File: config.mk
export PLATFORM = asap7
export DESIGN_NAME = alu_seq_param_flat
export DESIGN_NICKNAME = d
export VERILOG_FILES = /design/src/rtl/alu_seq_pkg.sv /design/src/rtl/alu_seq_param_if.sv /design/src/rtl/alu_seq_iter.sv /design/src/rtl/alu_seq_param.sv /design/src/flat_wrapper.sv
export SDC_FILE = /design/constraint.sdc
export NUM_CORES = 1
export LEC_CHECK = 0
export ABC_CLOCK_PERIOD_IN_PS = 711
export BUFFER_PORTS_ARGS = -buffer_cell BUFx2_ASAP7_75t_R
export CORE_ASPECT_RATIO = 1.4
export CORE_MARGIN = 1.2
export CORE_UTILIZATION = 56
export CORNER = TC
export CTS_CLUSTER_SIZE = 24
export DETAILED_ROUTE_END_ITERATION = 10
export PLACE_DENSITY_LB_ADDON = 0.2
export RECOVER_POWER = 25
export SLEW_MARGIN = 25
export SYNTH_ARGS = -nofsm -noshare
export SYNTH_HDL_FRONTEND = slang
export SYNTH_HIERARCHICAL = 1
export SYNTH_MINIMUM_KEEP_SIZE = 0
export SYNTH_SLANG_ARGS = --single-unit
File: constraint.sdc
# times in ps, capacitances in fF
create_clock -name clk -period 711 [get_ports clk]
set_input_delay 35.55 -clock clk [delete_from_list [all_inputs] [get_ports clk]]
set_output_delay 35.55 -clock clk [all_outputs]
set_load 2 [all_outputs]
File: src/rtl/alu_seq_pkg.sv
// Shared opcode and FSM-state encodings for the sequential ALU.
package alu_seq_pkg;

  localparam logic [1:0] OP_ADD = 2'b00;
  localparam logic [1:0] OP_SUB = 2'b01;
  localparam logic [1:0] OP_MUL = 2'b10;
  localparam logic [1:0] OP_DIV = 2'b11;

  localparam logic [1:0] S_IDLE    = 2'b00;
  localparam logic [1:0] S_EXEC_AS = 2'b01;
  localparam logic [1:0] S_ITER    = 2'b10;
  localparam logic [1:0] S_DONE    = 2'b11;

endpackage

File: src/rtl/alu_seq_param_if.sv
// Controller-side bus of the sequential ALU, plus the FSM state for observation.
interface alu_seq_param_if #(parameter int WIDTH = 8);
  // Handshake: start is sampled only in IDLE/DONE, where it latches opcode and
  // operands; done pulses for one cycle and results stay valid until the next
  // accepted start. start while busy is ignored.
  logic             start;
  logic [1:0]       opcode;
  logic [WIDTH-1:0] inbus_a;
  logic [WIDTH-1:0] inbus_b;
  logic [WIDTH-1:0] outbus;
  logic [WIDTH-1:0] outbus_hi;
  logic             done;
  logic             busy;
  logic             carry;
  logic             overflow;
  logic             zero;
  logic             div_zero;
  logic [1:0]       fsm_state;

  modport master (
    output start, opcode, inbus_a, inbus_b,
    input  outbus, outbus_hi, done, busy, carry, overflow, zero, div_zero, fsm_state
  );

  modport slave (
    input  start, opcode, inbus_a, inbus_b,
    output outbus, outbus_hi, done, busy, carry, overflow, zero, div_zero, fsm_state
  );
endinterface

File: src/rtl/alu_seq_iter.sv
// Iterative datapath: shared {hi,lo} shift register and adder for shift-add
// multiply (LSB first) and restoring divide (MSB first).
module alu_seq_iter
  import alu_seq_pkg::*;
#(
  parameter int WIDTH = 8,
  parameter int CNT_W = $clog2(WIDTH + 1)
) (
  input  logic             clk,
  input  logic             reset,
  input  logic             load,
  input  logic [WIDTH-1:0] a_in,
  input  logic             run,
  input  logic             is_div,
  input  logic [WIDTH-1:0] b,
  output logic [WIDTH-1:0] hi_nxt,
  output logic [WIDTH-1:0] lo_nxt,
  output logic             last
);

  logic [WIDTH-1:0] hi;
  logic [WIDTH-1:0] lo;
  logic [CNT_W-1:0] cnt;
  logic [WIDTH:0]   add_a;
  logic [WIDTH+1:0] add_res;

  // Divide subtracts B from the partial remainder shifted left by one dividend
  // bit; the extra top bit of add_res is the borrow deciding restore or keep.
  always_comb begin
    add_a   = is_div ? {hi, lo[WIDTH-1]} : {1'b0, hi};
    add_res = is_div ? ({1'b0, add_a} - {2'b00, b}) : ({1'b0, add_a} + {2'b00, b});
    hi_nxt  = hi;
    lo_nxt  = lo;
    if (is_div) begin
      if (add_res[WIDTH+1]) begin
        hi_nxt = add_a[WIDTH-1:0];
        lo_nxt = {lo[WIDTH-2:0], 1'b0};
      end else begin
        hi_nxt = add_res[WIDTH-1:0];
        lo_nxt = {lo[WIDTH-2:0], 1'b1};
      end
    end else if (lo[0]) begin
      {hi_nxt, lo_nxt} = {add_res[WIDTH:0], lo[WIDTH-1:1]};
    end else begin
      {hi_nxt, lo_nxt} = {1'b0, hi, lo[WIDTH-1:1]};
    end
  end

  assign last = run && (cnt == CNT_W'(WIDTH - 1));

  always_ff @(posedge clk or negedge reset) begin
    if (!reset) begin
      hi  <= '0;
      lo  <= '0;
      cnt <= '0;
    end else if (load) begin
      hi  <= '0;
      lo  <= a_in;
      cnt <= '0;
    end else if (run) begin
      hi  <= hi_nxt;
      lo  <= lo_nxt;
      cnt <= cnt + CNT_W'(1);
    end
  end

endmodule

File: src/rtl/alu_seq_param.sv
// Multi-cycle ALU: one-cycle ADD/SUB, iterative MUL/DIV, start/done protocol.
module alu_seq_param
  import alu_seq_pkg::*;
#(
  parameter int WIDTH = 8,
  parameter int CNT_W = $clog2(WIDTH + 1)
) (
  input  logic             clk,
  input  logic             reset,
  alu_seq_param_if.slave   bus
);

  logic [1:0]       state;
  logic [1:0]       op_q;
  logic [WIDTH-1:0] a_q;
  logic [WIDTH-1:0] b_q;
  logic [WIDTH-1:0] out_lo;
  logic [WIDTH-1:0] out_hi;
  logic             carry_q, overflow_q, zero_q, div_zero_q;
  logic             accept;
  logic [WIDTH:0]   as_res;
  logic             as_ovf;
  logic [WIDTH-1:0] hi_nxt, lo_nxt;
  logic             iter_last;

  assign accept = ((state == S_IDLE) || (state == S_DONE)) && bus.start;

  always_comb begin
    as_res = (op_q == OP_SUB) ? ({1'b0, a_q} - {1'b0, b_q}) : ({1'b0, a_q} + {1'b0, b_q});
    if (op_q == OP_SUB)
      as_ovf = (a_q[WIDTH-1] != b_q[WIDTH-1]) && (as_res[WIDTH-1] != a_q[WIDTH-1]);
    else
      as_ovf = (a_q[WIDTH-1] == b_q[WIDTH-1]) && (as_res[WIDTH-1] != a_q[WIDTH-1]);
  end

  alu_seq_iter #(.WIDTH(WIDTH), .CNT_W(CNT_W)) u_iter (
    .clk    (clk),
    .reset  (reset),
    .load   (accept && bus.opcode[1]),
    .a_in   (bus.inbus_a),
    .run    (state == S_ITER),
    .is_div (op_q == OP_DIV),
    .b      (b_q),
    .hi_nxt (hi_nxt),
    .lo_nxt (lo_nxt),
    .last   (iter_last)
  );

  always_ff @(posedge clk or negedge reset) begin
    if (!reset) begin
      state      <= S_IDLE;
      op_q       <= '0;
      a_q        <= '0;
      b_q        <= '0;
      out_lo     <= '0;
      out_hi     <= '0;
      carry_q    <= 1'b0;
      overflow_q <= 1'b0;
      zero_q     <= 1'b0;
      div_zero_q <= 1'b0;
    end else begin
      case (state)
        S_IDLE, S_DONE: begin
          if (bus.start) begin
            op_q       <= bus.opcode;
            a_q        <= bus.inbus_a;
            b_q        <= bus.inbus_b;
            carry_q    <= 1'b0;
            overflow_q <= 1'b0;
            zero_q     <= 1'b0;
            div_zero_q <= 1'b0;
            state      <= bus.opcode[1] ? S_ITER : S_EXEC_AS;
          end else begin
            state <= S_IDLE;
          end
        end
        S_EXEC_AS: begin
          out_lo     <= as_res[WIDTH-1:0];
          out_hi     <= '0;
          carry_q    <= as_res[WIDTH];
          overflow_q <= as_ovf;
          zero_q     <= (as_res[WIDTH-1:0] == '0);
          state      <= S_DONE;
        end
        S_ITER: begin
          // Divide by zero short-circuits: saturated quotient, dividend as remainder.
          if ((op_q == OP_DIV) && (b_q == '0)) begin
            out_lo     <= '1;
            out_hi     <= a_q;
            div_zero_q <= 1'b1;
            zero_q     <= 1'b0;
            state      <= S_DONE;
          end else if (iter_last) begin
            out_lo  <= lo_nxt;
            out_hi  <= hi_nxt;
            carry_q <= (op_q == OP_MUL) && (hi_nxt != '0);
            zero_q  <= (lo_nxt == '0);
            state   <= S_DONE;
          end
        end
        default: state <= S_IDLE;
      endcase
    end
  end

  assign bus.outbus    = out_lo;
  assign bus.outbus_hi = out_hi;
  assign bus.carry     = carry_q;
  assign bus.overflow  = overflow_q;
  assign bus.zero      = zero_q;
  assign bus.div_zero  = div_zero_q;
  assign bus.done      = (state == S_DONE);
  assign bus.busy      = (state == S_EXEC_AS) || (state == S_ITER);
  assign bus.fsm_state = state;

endmodule
File: src/flat_wrapper.sv
// flat-port wrapper written by rule: the top's interface ports become plain ports
module alu_seq_param_flat import alu_seq_pkg::*;
#(
  parameter int WIDTH = 8,
  parameter int CNT_W = $clog2(WIDTH + 1)
)
  (clk, reset, bus_start, bus_opcode, bus_inbus_a, bus_inbus_b, bus_outbus, bus_outbus_hi, bus_done, bus_busy, bus_carry, bus_overflow, bus_zero, bus_div_zero, bus_fsm_state);
  alu_seq_param_if #(.WIDTH(WIDTH)) bus_i ();
  input  logic clk;
  input  logic reset;
  input wire logic [$bits(bus_i.start)-1:0] bus_start;
  input wire logic [$bits(bus_i.opcode)-1:0] bus_opcode;
  input wire logic [$bits(bus_i.inbus_a)-1:0] bus_inbus_a;
  input wire logic [$bits(bus_i.inbus_b)-1:0] bus_inbus_b;
  output wire logic [$bits(bus_i.outbus)-1:0] bus_outbus;
  output wire logic [$bits(bus_i.outbus_hi)-1:0] bus_outbus_hi;
  output wire logic [$bits(bus_i.done)-1:0] bus_done;
  output wire logic [$bits(bus_i.busy)-1:0] bus_busy;
  output wire logic [$bits(bus_i.carry)-1:0] bus_carry;
  output wire logic [$bits(bus_i.overflow)-1:0] bus_overflow;
  output wire logic [$bits(bus_i.zero)-1:0] bus_zero;
  output wire logic [$bits(bus_i.div_zero)-1:0] bus_div_zero;
  output wire logic [$bits(bus_i.fsm_state)-1:0] bus_fsm_state;
  assign bus_i.start = bus_start;
  assign bus_i.opcode = bus_opcode;
  assign bus_i.inbus_a = bus_inbus_a;
  assign bus_i.inbus_b = bus_inbus_b;
  assign bus_outbus = bus_i.outbus;
  assign bus_outbus_hi = bus_i.outbus_hi;
  assign bus_done = bus_i.done;
  assign bus_busy = bus_i.busy;
  assign bus_carry = bus_i.carry;
  assign bus_overflow = bus_i.overflow;
  assign bus_zero = bus_i.zero;
  assign bus_div_zero = bus_i.div_zero;
  assign bus_fsm_state = bus_i.fsm_state;
  alu_seq_param #(.WIDTH(WIDTH), .CNT_W(CNT_W)) u_core (.clk(clk), .reset(reset), .bus(bus_i));
endmodule
; After elaboration in Yosys (flattened, before gate mapping)
; Index checks and enable logic that the tools add are counted.
[word_totals]
ff_bits = 60
input_bits = 21
out_inout_bits = 24
elab_cells = 95
[classes]
addsub = 5
n_eq_ne = 15
muxes = 37
reduce_logical = 25
[op_table]
columns = cell, count
row1 = $mux W8, 13
row2 = $pmux W8 S2, 2
row3 = $logic_not A8 Y1, 3
row4 = $mux W9, 2
row5 = $add A9 B8 Y10, 1
row6 = $mux W10, 1
row7 = $sub A9 B8 Y10, 1
row8 = $add A8 B8 Y9, 1
row9 = $sub A8 B8 Y9, 1
row10 = $eq A2 B2 Y1 const B, 4
row11 = $mux W1, 8
row12 = $mux W2, 4
row13 = $mux W4, 2
row14 = $reduce_and A2 Y1, 4
row15 = $reduce_bool A2 Y1, 4
row16 = $reduce_bool A8 Y1, 1
row17 = $logic_and A1 B1 Y1, 7
row18 = $pmux W1 S3, 2
row19 = $pmux W2 S3, 1
row20 = $reduce_and A3 Y1, 2
row21 = $add A4 B1 Y4 const B, 1
row22 = $eq A2 B1 Y1 const B, 2
row23 = $eq A4 B3 Y1 const B, 1
row24 = $ne A2 B1 Y1 const B, 2
row25 = other kinds (8), 12

; Longest topological paths before layout
; Gate-level depths: netlist of run 1.
[depth]
depth_word = 11
ltp_mapped = 25
mapped_depth_nobuf = 20

; Hierarchy
; The synthesis of run 1 kept the hierarchy.
[by_module_without_submodules]
columns = mod, instances, cells_each, area_per_inst_um2, seq_area_each_um2
row1 = alu_seq_param, 1, 304, 41.101, 15.163
row2 = alu_seq_iter, 1, 305, 36.975, 7.582

; Worst setup path after synthesis of run 1
; No wires, ideal clock.
[synth_path]
kind = register to register
startpoint = reg u_core.op_q[1]
endpoint = reg u_core.carry_q (netlist: u_core/bus.carry)
setup_ps = 8.7
arrival_time_ps = 739.0
t_required_ps = 702.3
slack_ps = -36.7
stages_incl_launch_ff = 26
n_path_buf = 5
period_less_slack_ps = 747.7
path_cell_list = DFFASRHQNx1 BUFx3 NOR2x1 BUFx8 BUFx8 BUFx8 BUFx2 AND2x2 AO21x1 AND2x2 FAx1 INVx1 FAx1 INVx1 OR4x1 AOI211x1 OA222x2 NOR2x1 XNOR2x2 OA211x2 OR2x2 OR4x1 OR5x1 AND4x1 AO221x1 OR3x1
[synth_via]
elab_chain_len = 11
elab_cells_between_ends = 19
classes_between = add/sub: 2 / eq/ne: 4 / mux: 9 / reduce/logical: 4
[synth_lines]
columns = item, line
row1 = start: declaration, alu_seq_param.sv:14  ; logic [1:0] op_q;
row2 = start signal: assignment, alu_seq_param.sv:65  ; op_q <= bus.opcode;
row3 = $eq A2 B2 Y1 *, alu_seq_param.sv:42  ; .is_div (op_q == OP_DIV),
row4 = $mux W9, alu_seq_iter.sv:30  ; add_a = is_div ? {hi, lo[WIDTH-1]} : {1'b0, hi};
row5 = $add A9 B8 Y10 or $sub A9 B8 Y10 (tied branches), alu_seq_iter.sv:31  ; add_res = is_div ? ({1'b0, add_a} - {2'b00, b}) : ({1'b0, add_a} + {2'b00, b});
row6 = $mux W10, alu_seq_iter.sv:31
row7 = "$mux W8, on equally long branches", "alu_seq_iter.sv:42, alu_seq_iter.sv:35"
row8 = $mux W8 *, alu_seq_iter.sv:34  ; if (is_div) begin
row9 = named net u_core.hi_nxt[7], alu_seq_param.sv:23  ; logic [WIDTH-1:0] hi_nxt, lo_nxt;
row10 = $reduce_bool A8 Y1 *, alu_seq_param.sv:96  ; carry_q <= (op_q == OP_MUL) && (hi_nxt != '0);
row11 = $logic_and A1 B1 Y1 *, alu_seq_param.sv:96
row12 = $mux W1 *, alu_seq_param.sv:93  ; end else if (iter_last) begin
row13 = $mux W1 *, alu_seq_param.sv:87  ; if ((op_q == OP_DIV) && (b_q == '0)) begin
row14 = $pmux W1 S3 *, alu_seq_param.sv:62  ; case (state)
row15 = end signal: assignment, alu_seq_param.sv:80  ; carry_q <= as_res[WIDTH];
row16 = end signal: assignment, alu_seq_param.sv:96
row17 = end: declaration, alu_seq_param.sv:19  ; logic carry_q, overflow_q, zero_q, div_zero_q;
; The timed path passes the listed nets; every way through them passes the cells marked *. The select of a mux whose other input is x is not followed.
; A chain may end at the register's enable or synchronous reset.

; Worst setup path after layout of run 1
[layout_path]
startpoint = reg u_core.op_q[0]
endpoint = reg u_core.carry_q (netlist: u_core/bus.carry)
; The elaborated chain is that of the path after synthesis.

==> results of run 1 <==
==> stage by stage <==
step / hold slack [ps] / worst slack, ps / utilization [%] / instances / area (um^2)
after floorplan: 14.39 / 0.2734 / - / 667 / 81.09
after global placement: 52.32 / 36.41 / 60.81 / 779 / 83.19
after detailed placement: 54.04 / 30.11 / 60.81 / 779 / 83.19
after CTS: 4.740 / 22.91 / 63.11 / 815 / 86.34
after global routing: 2.509 / 0.9225 / 63.10 / 815 / 86.33
final: 4.873 / 22.89 / 63.10 / 815 / 86.33
==> area by class of cell <==
cell class | instances | area, um^2 | area share [%]
multi-input combinational | 440 | 48.08 | 55.70
clock buffer | 10 | 1.123 | 1.300
tap | 102 | 2.974 | 3.445
timing repair buffer | 71 | 5.263 | 6.097
clock inverter | 6 | 0.5686 | 0.6587
sequential | 60 | 22.74 | 26.35
inverter | 66 | 2.945 | 3.412
tie | 60 | 2.624 | 3.040
==> registers in the layout, summed over array words and instances, names as in the netlist, 2 cells and up <==
name / cells
u_core/u_iter/cnt: 4
u_core/bus.fsm_state: 2
u_core/u_iter/lo: 8
u_core/b_q: 8
u_core/u_iter/hi: 8
u_core/a_q: 8
u_core/op_q: 2
u_core/bus.outbus_hi: 8
u_core/bus.outbus: 8
==> per-layer routing <==
metal / part of all wire, % / global-route usage [%]
M4: 6.8 / 1.507
M7: 0 / 0
M5: 3.0 / 2.968
M2: 34 / 20.67
M6: 0 / 0
M3: 56 / 22.94
==> worst max-delay path by stage <==
stage                        to  slack (ps)            from  cells past startpoint
2_1_floorplan  u_core/bus.carry         0.3  u_core/op_q[0]                     23
3_3_place_gp   u_core/bus.carry          36  u_core/op_q[0]                     21
3_5_place_dp   u_core/bus.carry          30  u_core/op_q[0]                     21
4_1_cts        u_core/bus.carry          23  u_core/op_q[0]                     21
5_1_grt        u_core/bus.carry         0.9  u_core/op_q[0]                     21
6_report       u_core/bus.carry          23  u_core/op_q[0]                     21
==> kinds of logic (layout without fill, tap and decap cells) <==
group                    count (synthesis)  in the layout  synth area share, %
buffers and inverters                  107            153                9.244
flip-flops                              60             60                29.13
AO/OA/AOI/OAI                          187            187                27.02
XOR/XNOR                                34             34                7.040
AND/OR/NAND/NOR                        213            213                26.07
adder cells (fa/ha/maj)                  6              6                1.382
other                                    2             60               0.1120
==> repair_timing <==
item	CTS	global route
endpoints found under the hold margin	26	0
hold buffers	20	0
resized for setup	0	0
==> cells in the final DEF (no fill, tap or decap), types with 14 or more instances in the layout <==
master,n
OR3x1,28
AO21x1,71
INVx1,62
OA21x2,33
AND3x1,21
NOR2x1,52
DFFASRHQNx1,60
OR2x2,14
XNOR2x2,25
AND2x2,32
BUFx2,65
TIEHIx1,60
NAND2x1,31
OA211x2,21
==> critical path, stage by stage (launching register included) <==
cell	delay, ps
DFFASRHQNx1	81
NOR2x2	25
BUFx3	34
AND2x2	27
AO21x1	21
AND2x2	22
FAx1	31
INVx1	22
FAx1	34
INVx1	14
OR4x1	36
AOI211x1	26
OA222x2	39
NOR2x1	12
XNOR2x2	28
OA211x2	34
OR2x2	26
OR4x1	37
OR5x1	51
AND4x1	21
AO221x1	30
OR3x1	27
==> impl_metrics.tcl, run 1 <==
set metrics [dict create \
    status "finished, final reports clean" \
    slew_violations 0 \
    clk_path_buf_depth 2 \
    core.rowCount 51 \
    gp_congestion 0.6004 \
    critPathKind "reg2reg" \
    clk_latency_ps 65 \
    wl_per_cell_um 2.025 \
    cts-root-buf "BUFx4" \
    grt_pass1_vias 5315 \
    skew_ps 5.134 \
    syn_inst 609 \
    ys_seq_area_share_pct 29.13 \
    crit_path_max_fanout 15 \
    initial_utilization_pct 57.07 \
    hold_end "u_core/b_q[5]" \
    min_path_cells 3 \
    dieHeight_um 16.37 \
    ys.flop_type "DFFASRHQNx1" \
    n_antenna_cell 0 \
    syn-cell-area_um2 78.08 \
    nets 733 \
    synth_top_area_cell "DFFASRHQNx1" \
    cts_setup_buffers 0 \
    dr.pass1.iters 4 \
    rsz0062_at_grt "false" \
    initialDrtViolationCount 179 \
    synth-seq-cells 60 \
    wl_m2_um 559 \
    m3_length_um 928 \
    postRouteAntennaNets 0 \
    core_um2 136.8 \
    reg2reg_to "u_core/bus.carry" \
    layout-drive-gt1-share_pct 35.48 \
    hp-class "in2reg" \
    slew_headroom_pct 11.44 \
    hold_viol 0 \
    die_x_um 12.38 \
    grt_usage_pct 10.01 \
    finalCriticalPeriod_ps 688.1 \
    synth_top_cells_by_count "AO21x1 (71), INVx1 (63), DFFASRHQNx1 (60), NOR2x1 (53), OA21x2 (33)" \
    synth_warnings 34 \
    avgSynthCellArea_um2 0.1282 \
    yosysUniqueCellTypes 55 \
    period_share_pct 96.78 \
    cts_made_buffers 9 \
    syn_to_final_growth_pct 10.57 \
    num-fill-cells 778 \
    yosys.area.top_type_share_pct 29.13 \
    r2r-start "u_core/op_q[0]" \
    post-synth-top-count-cell "AO21x1" \
    die_area_um2 202.7 \
    ys_top_cells_by_area "DFFASRHQNx1 (29%), AO21x1 (8.0%), NOR2x1 (5.9%)" \
    grt_pass1_wl_mm 2.618 \
    hpwl_mm 1.248 \
    reg2reg_depth 21 \
    routed_wl_mm 1.650 \
    portBuffers 44 \
    cts_sinks 60 \
    cts.reportedPaths.clkPinSlew_ps 24 \
    fin_setup_tns_ps 0 \
    grt_max_degree 61 \
    io_pins 45 \
    via_per_inst 7.136 \
    tightest_slew_ps 283.4 \
    required_ps 770 \
    drc 0 \
    hp-start "bus_inbus_b[5]" \
    vias 5816 \
    cts_tree "built" \
    route.m4.wl_um 112 \
    cap_viol_max_count 0 \
    r2r_setup_slack_ps 23 \
    setup_viol 0 \
    cts_max_level 3 \
    grt_overflow 0 \
    ys_async_sr_fraction_pct 100.0 \
    max_freq_ghz 1.453 \
    cp-end-kind "register" \
    critPathArrivalTime_ps 748 \
    crit_path_start_kind "register" \
]
Power of run 1 is left out: the tool's default activity adds up to more than one toggle a clock period on the data nets, which glitch-free logic cannot reach.
==> run 2, diff against run 1 <==
--- a/config.mk
+++ b/config.mk
@@ -15,6 +15,7 @@
 export DETAILED_ROUTE_END_ITERATION = 10
 export PLACE_DENSITY_LB_ADDON = 0.2
 export RECOVER_POWER = 25
+export SETUP_SLACK_MARGIN = 40.0
 export SLEW_MARGIN = 25
 export SYNTH_ARGS = -nofsm -noshare
 export SYNTH_HDL_FRONTEND = slang
==> impl_metrics.tcl, run 2 (same netlist as run 1, synthesis figures left out) <==
set metrics [dict create \
    syn_to_final_growth_pct 11.17 \
    num-fill-cells 745 \
    rsz0062_at_grt "false" \
    path_cells "NOR2x2, BUFx3, AND2x4, AO21x1, AND2x2, FAx1, INVx1, FAx1, INVx1, OR4x1, AOI211x1, OA222x2, NOR2x1, XNOR2x2, OA211x2, OR2x2, OR4x1, OR5x1, AND4x1, AO221x1, OR3x1" \
    postRouteAntennaNets 0 \
    nets 736 \
    initial_utilization_pct 57.07 \
    cts_max_level 3 \
    hp-class "in2reg" \
    hpwl_mm 1.260 \
    vias 5999 \
    finalCriticalPeriod_ps 650.3 \
    period_share_pct 91.46 \
    crit_path_max_fanout 5 \
    cp-end-kind "register" \
    core.rowCount 51 \
    hold_viol 0 \
    critPathArrivalTime_ps 708 \
    initialDrtViolationCount 112 \
    cts-root-buf "BUFx4" \
    dieHeight_um 16.37 \
    gp_congestion 0.5957 \
    slew_headroom_pct 14.29 \
    cts_made_buffers 9 \
    crit_path_start_kind "register" \
    dr.pass1.iters 4 \
    grt_pass1_vias 5408 \
    max_freq_ghz 1.538 \
    required_ps 769 \
    clk_path_buf_depth 2 \
    cts.reportedPaths.clkPinSlew_ps 24 \
    slew_violations 0 \
    setup_viol 0 \
    clk_latency_ps 64 \
    critical_path.slowest_cell "DFFASRHQNx1" \
    wl_per_cell_um 2.011 \
    whs_ps 6.308 \
    grt_max_degree 61 \
    critPathKind "reg2reg" \
    grt_pass1_wl_mm 2.577 \
    tightest_slew_ps 274.3 \
    cpPeakStageDelay_ps 79 \
    status "finished, final reports clean" \
    cts_sinks 60 \
    routed_wl_mm 1.645 \
    cap_viol_max_count 0 \
    cts_tree "built" \
    skew_ps 4.424 \
    die_area_um2 202.7 \
    n_antenna_cell 0 \
    drc 0 \
    fin_setup_tns_ps 0 \
    via_per_inst 7.334 \
    portBuffers 44 \
    grt_overflow 0 \
    final_common_cell "AO21x1" \
    core_um2 136.8 \
    final_cell_mix "AO21x1 (71), BUFx2 (65), INVx1 (62), DFFASRHQNx1 (60), TIEHIx1 (60)" \
    layout-drive-gt1-share_pct 35.75 \
    io_pins 45 \
    die_x_um 12.38 \
    grt_usage_pct 9.917 \
]
## run 2: path summary, 6_finish.rpt
check	depth (start not counted)	slack (ps)	endpoint	startpoint
setup / recovery	21	61	u_core/bus.carry	u_core/op_q[0]
hold / removal	3	6	u_core/b_q[7]	bus_inbus_b[7]
setup reg to reg	21	61	u_core/bus.carry	u_core/op_q[0]
hold reg to reg	1	57	u_core/bus.outbus[6]	u_core/bus.outbus[6]
max in group asynchronous	2	615	u_core/u_iter/lo[0]	reset
min in group asynchronous	2	38	u_core/bus.fsm_state[0]	reset
## run 2: cell type report
class / count / area, um^2 / area share, %
Multi-Input combinational cell: 440 / 48.14 / 55.47
Tie cell: 60 / 2.624 / 3.024
Inverter: 66 / 2.945 / 3.393
Timing Repair Buffer: 74 / 5.526 / 6.367
Tap cell: 102 / 2.974 / 3.427
Sequential cell: 60 / 22.74 / 26.21
Clock buffer: 11 / 1.327 / 1.529
Clock inverter: 5 / 0.5103 / 0.5879
## run 2: layer usage
| layer | global-route usage (%) | part of all wire, % | wire length, um |
|---|---|---|---|
| M6 | 0 | 0 | 0 |
| M2 | 20.31 | 33 | 546 |
| M4 | 1.468 | 7.6 | 125 |
| M5 | 3.089 | 3.3 | 54 |
| M7 | 0 | 0 | 0 |
| M3 | 22.79 | 56 | 919 |
## run 2: critical path: cells and delay by family, from the launching register on
family / cells / cell delay (ps)
compound gates: 5 / 148
xor+xnor: 1 / 29
fa+ha+maj: 2 / 65
buf+inv: 3 / 59
flops: 1 / 79
simple gates: 10 / 263
## run 2: timing repair
| item | in CTS | in global routing |
|---|---|---|
| endpoints found under the hold margin | 26 | 0 |
| resized for setup | 0 | 0 |
| setup buffers | 0 | 3 |
| endpoints found under the setup margin | 0 | 1 |
| hold buffers | 20 | 0 |
## run 2: metrics by stage
stage / util, % / cell area, um^2 / setup slack (ps) / instances
after detailed placement: 60.85 / 83.25 / 51.31 / 779
after global routing: 63.44 / 86.79 / 41.35 / 818
final: 63.44 / 86.79 / 60.71 / 818
after CTS: 63.26 / 86.55 / 46.33 / 815
after global placement: 60.85 / 83.25 / 57.79 / 779
after floorplan: - / 81.30 / 20.08 / 667
Power of run 2 is left out for the same reason.
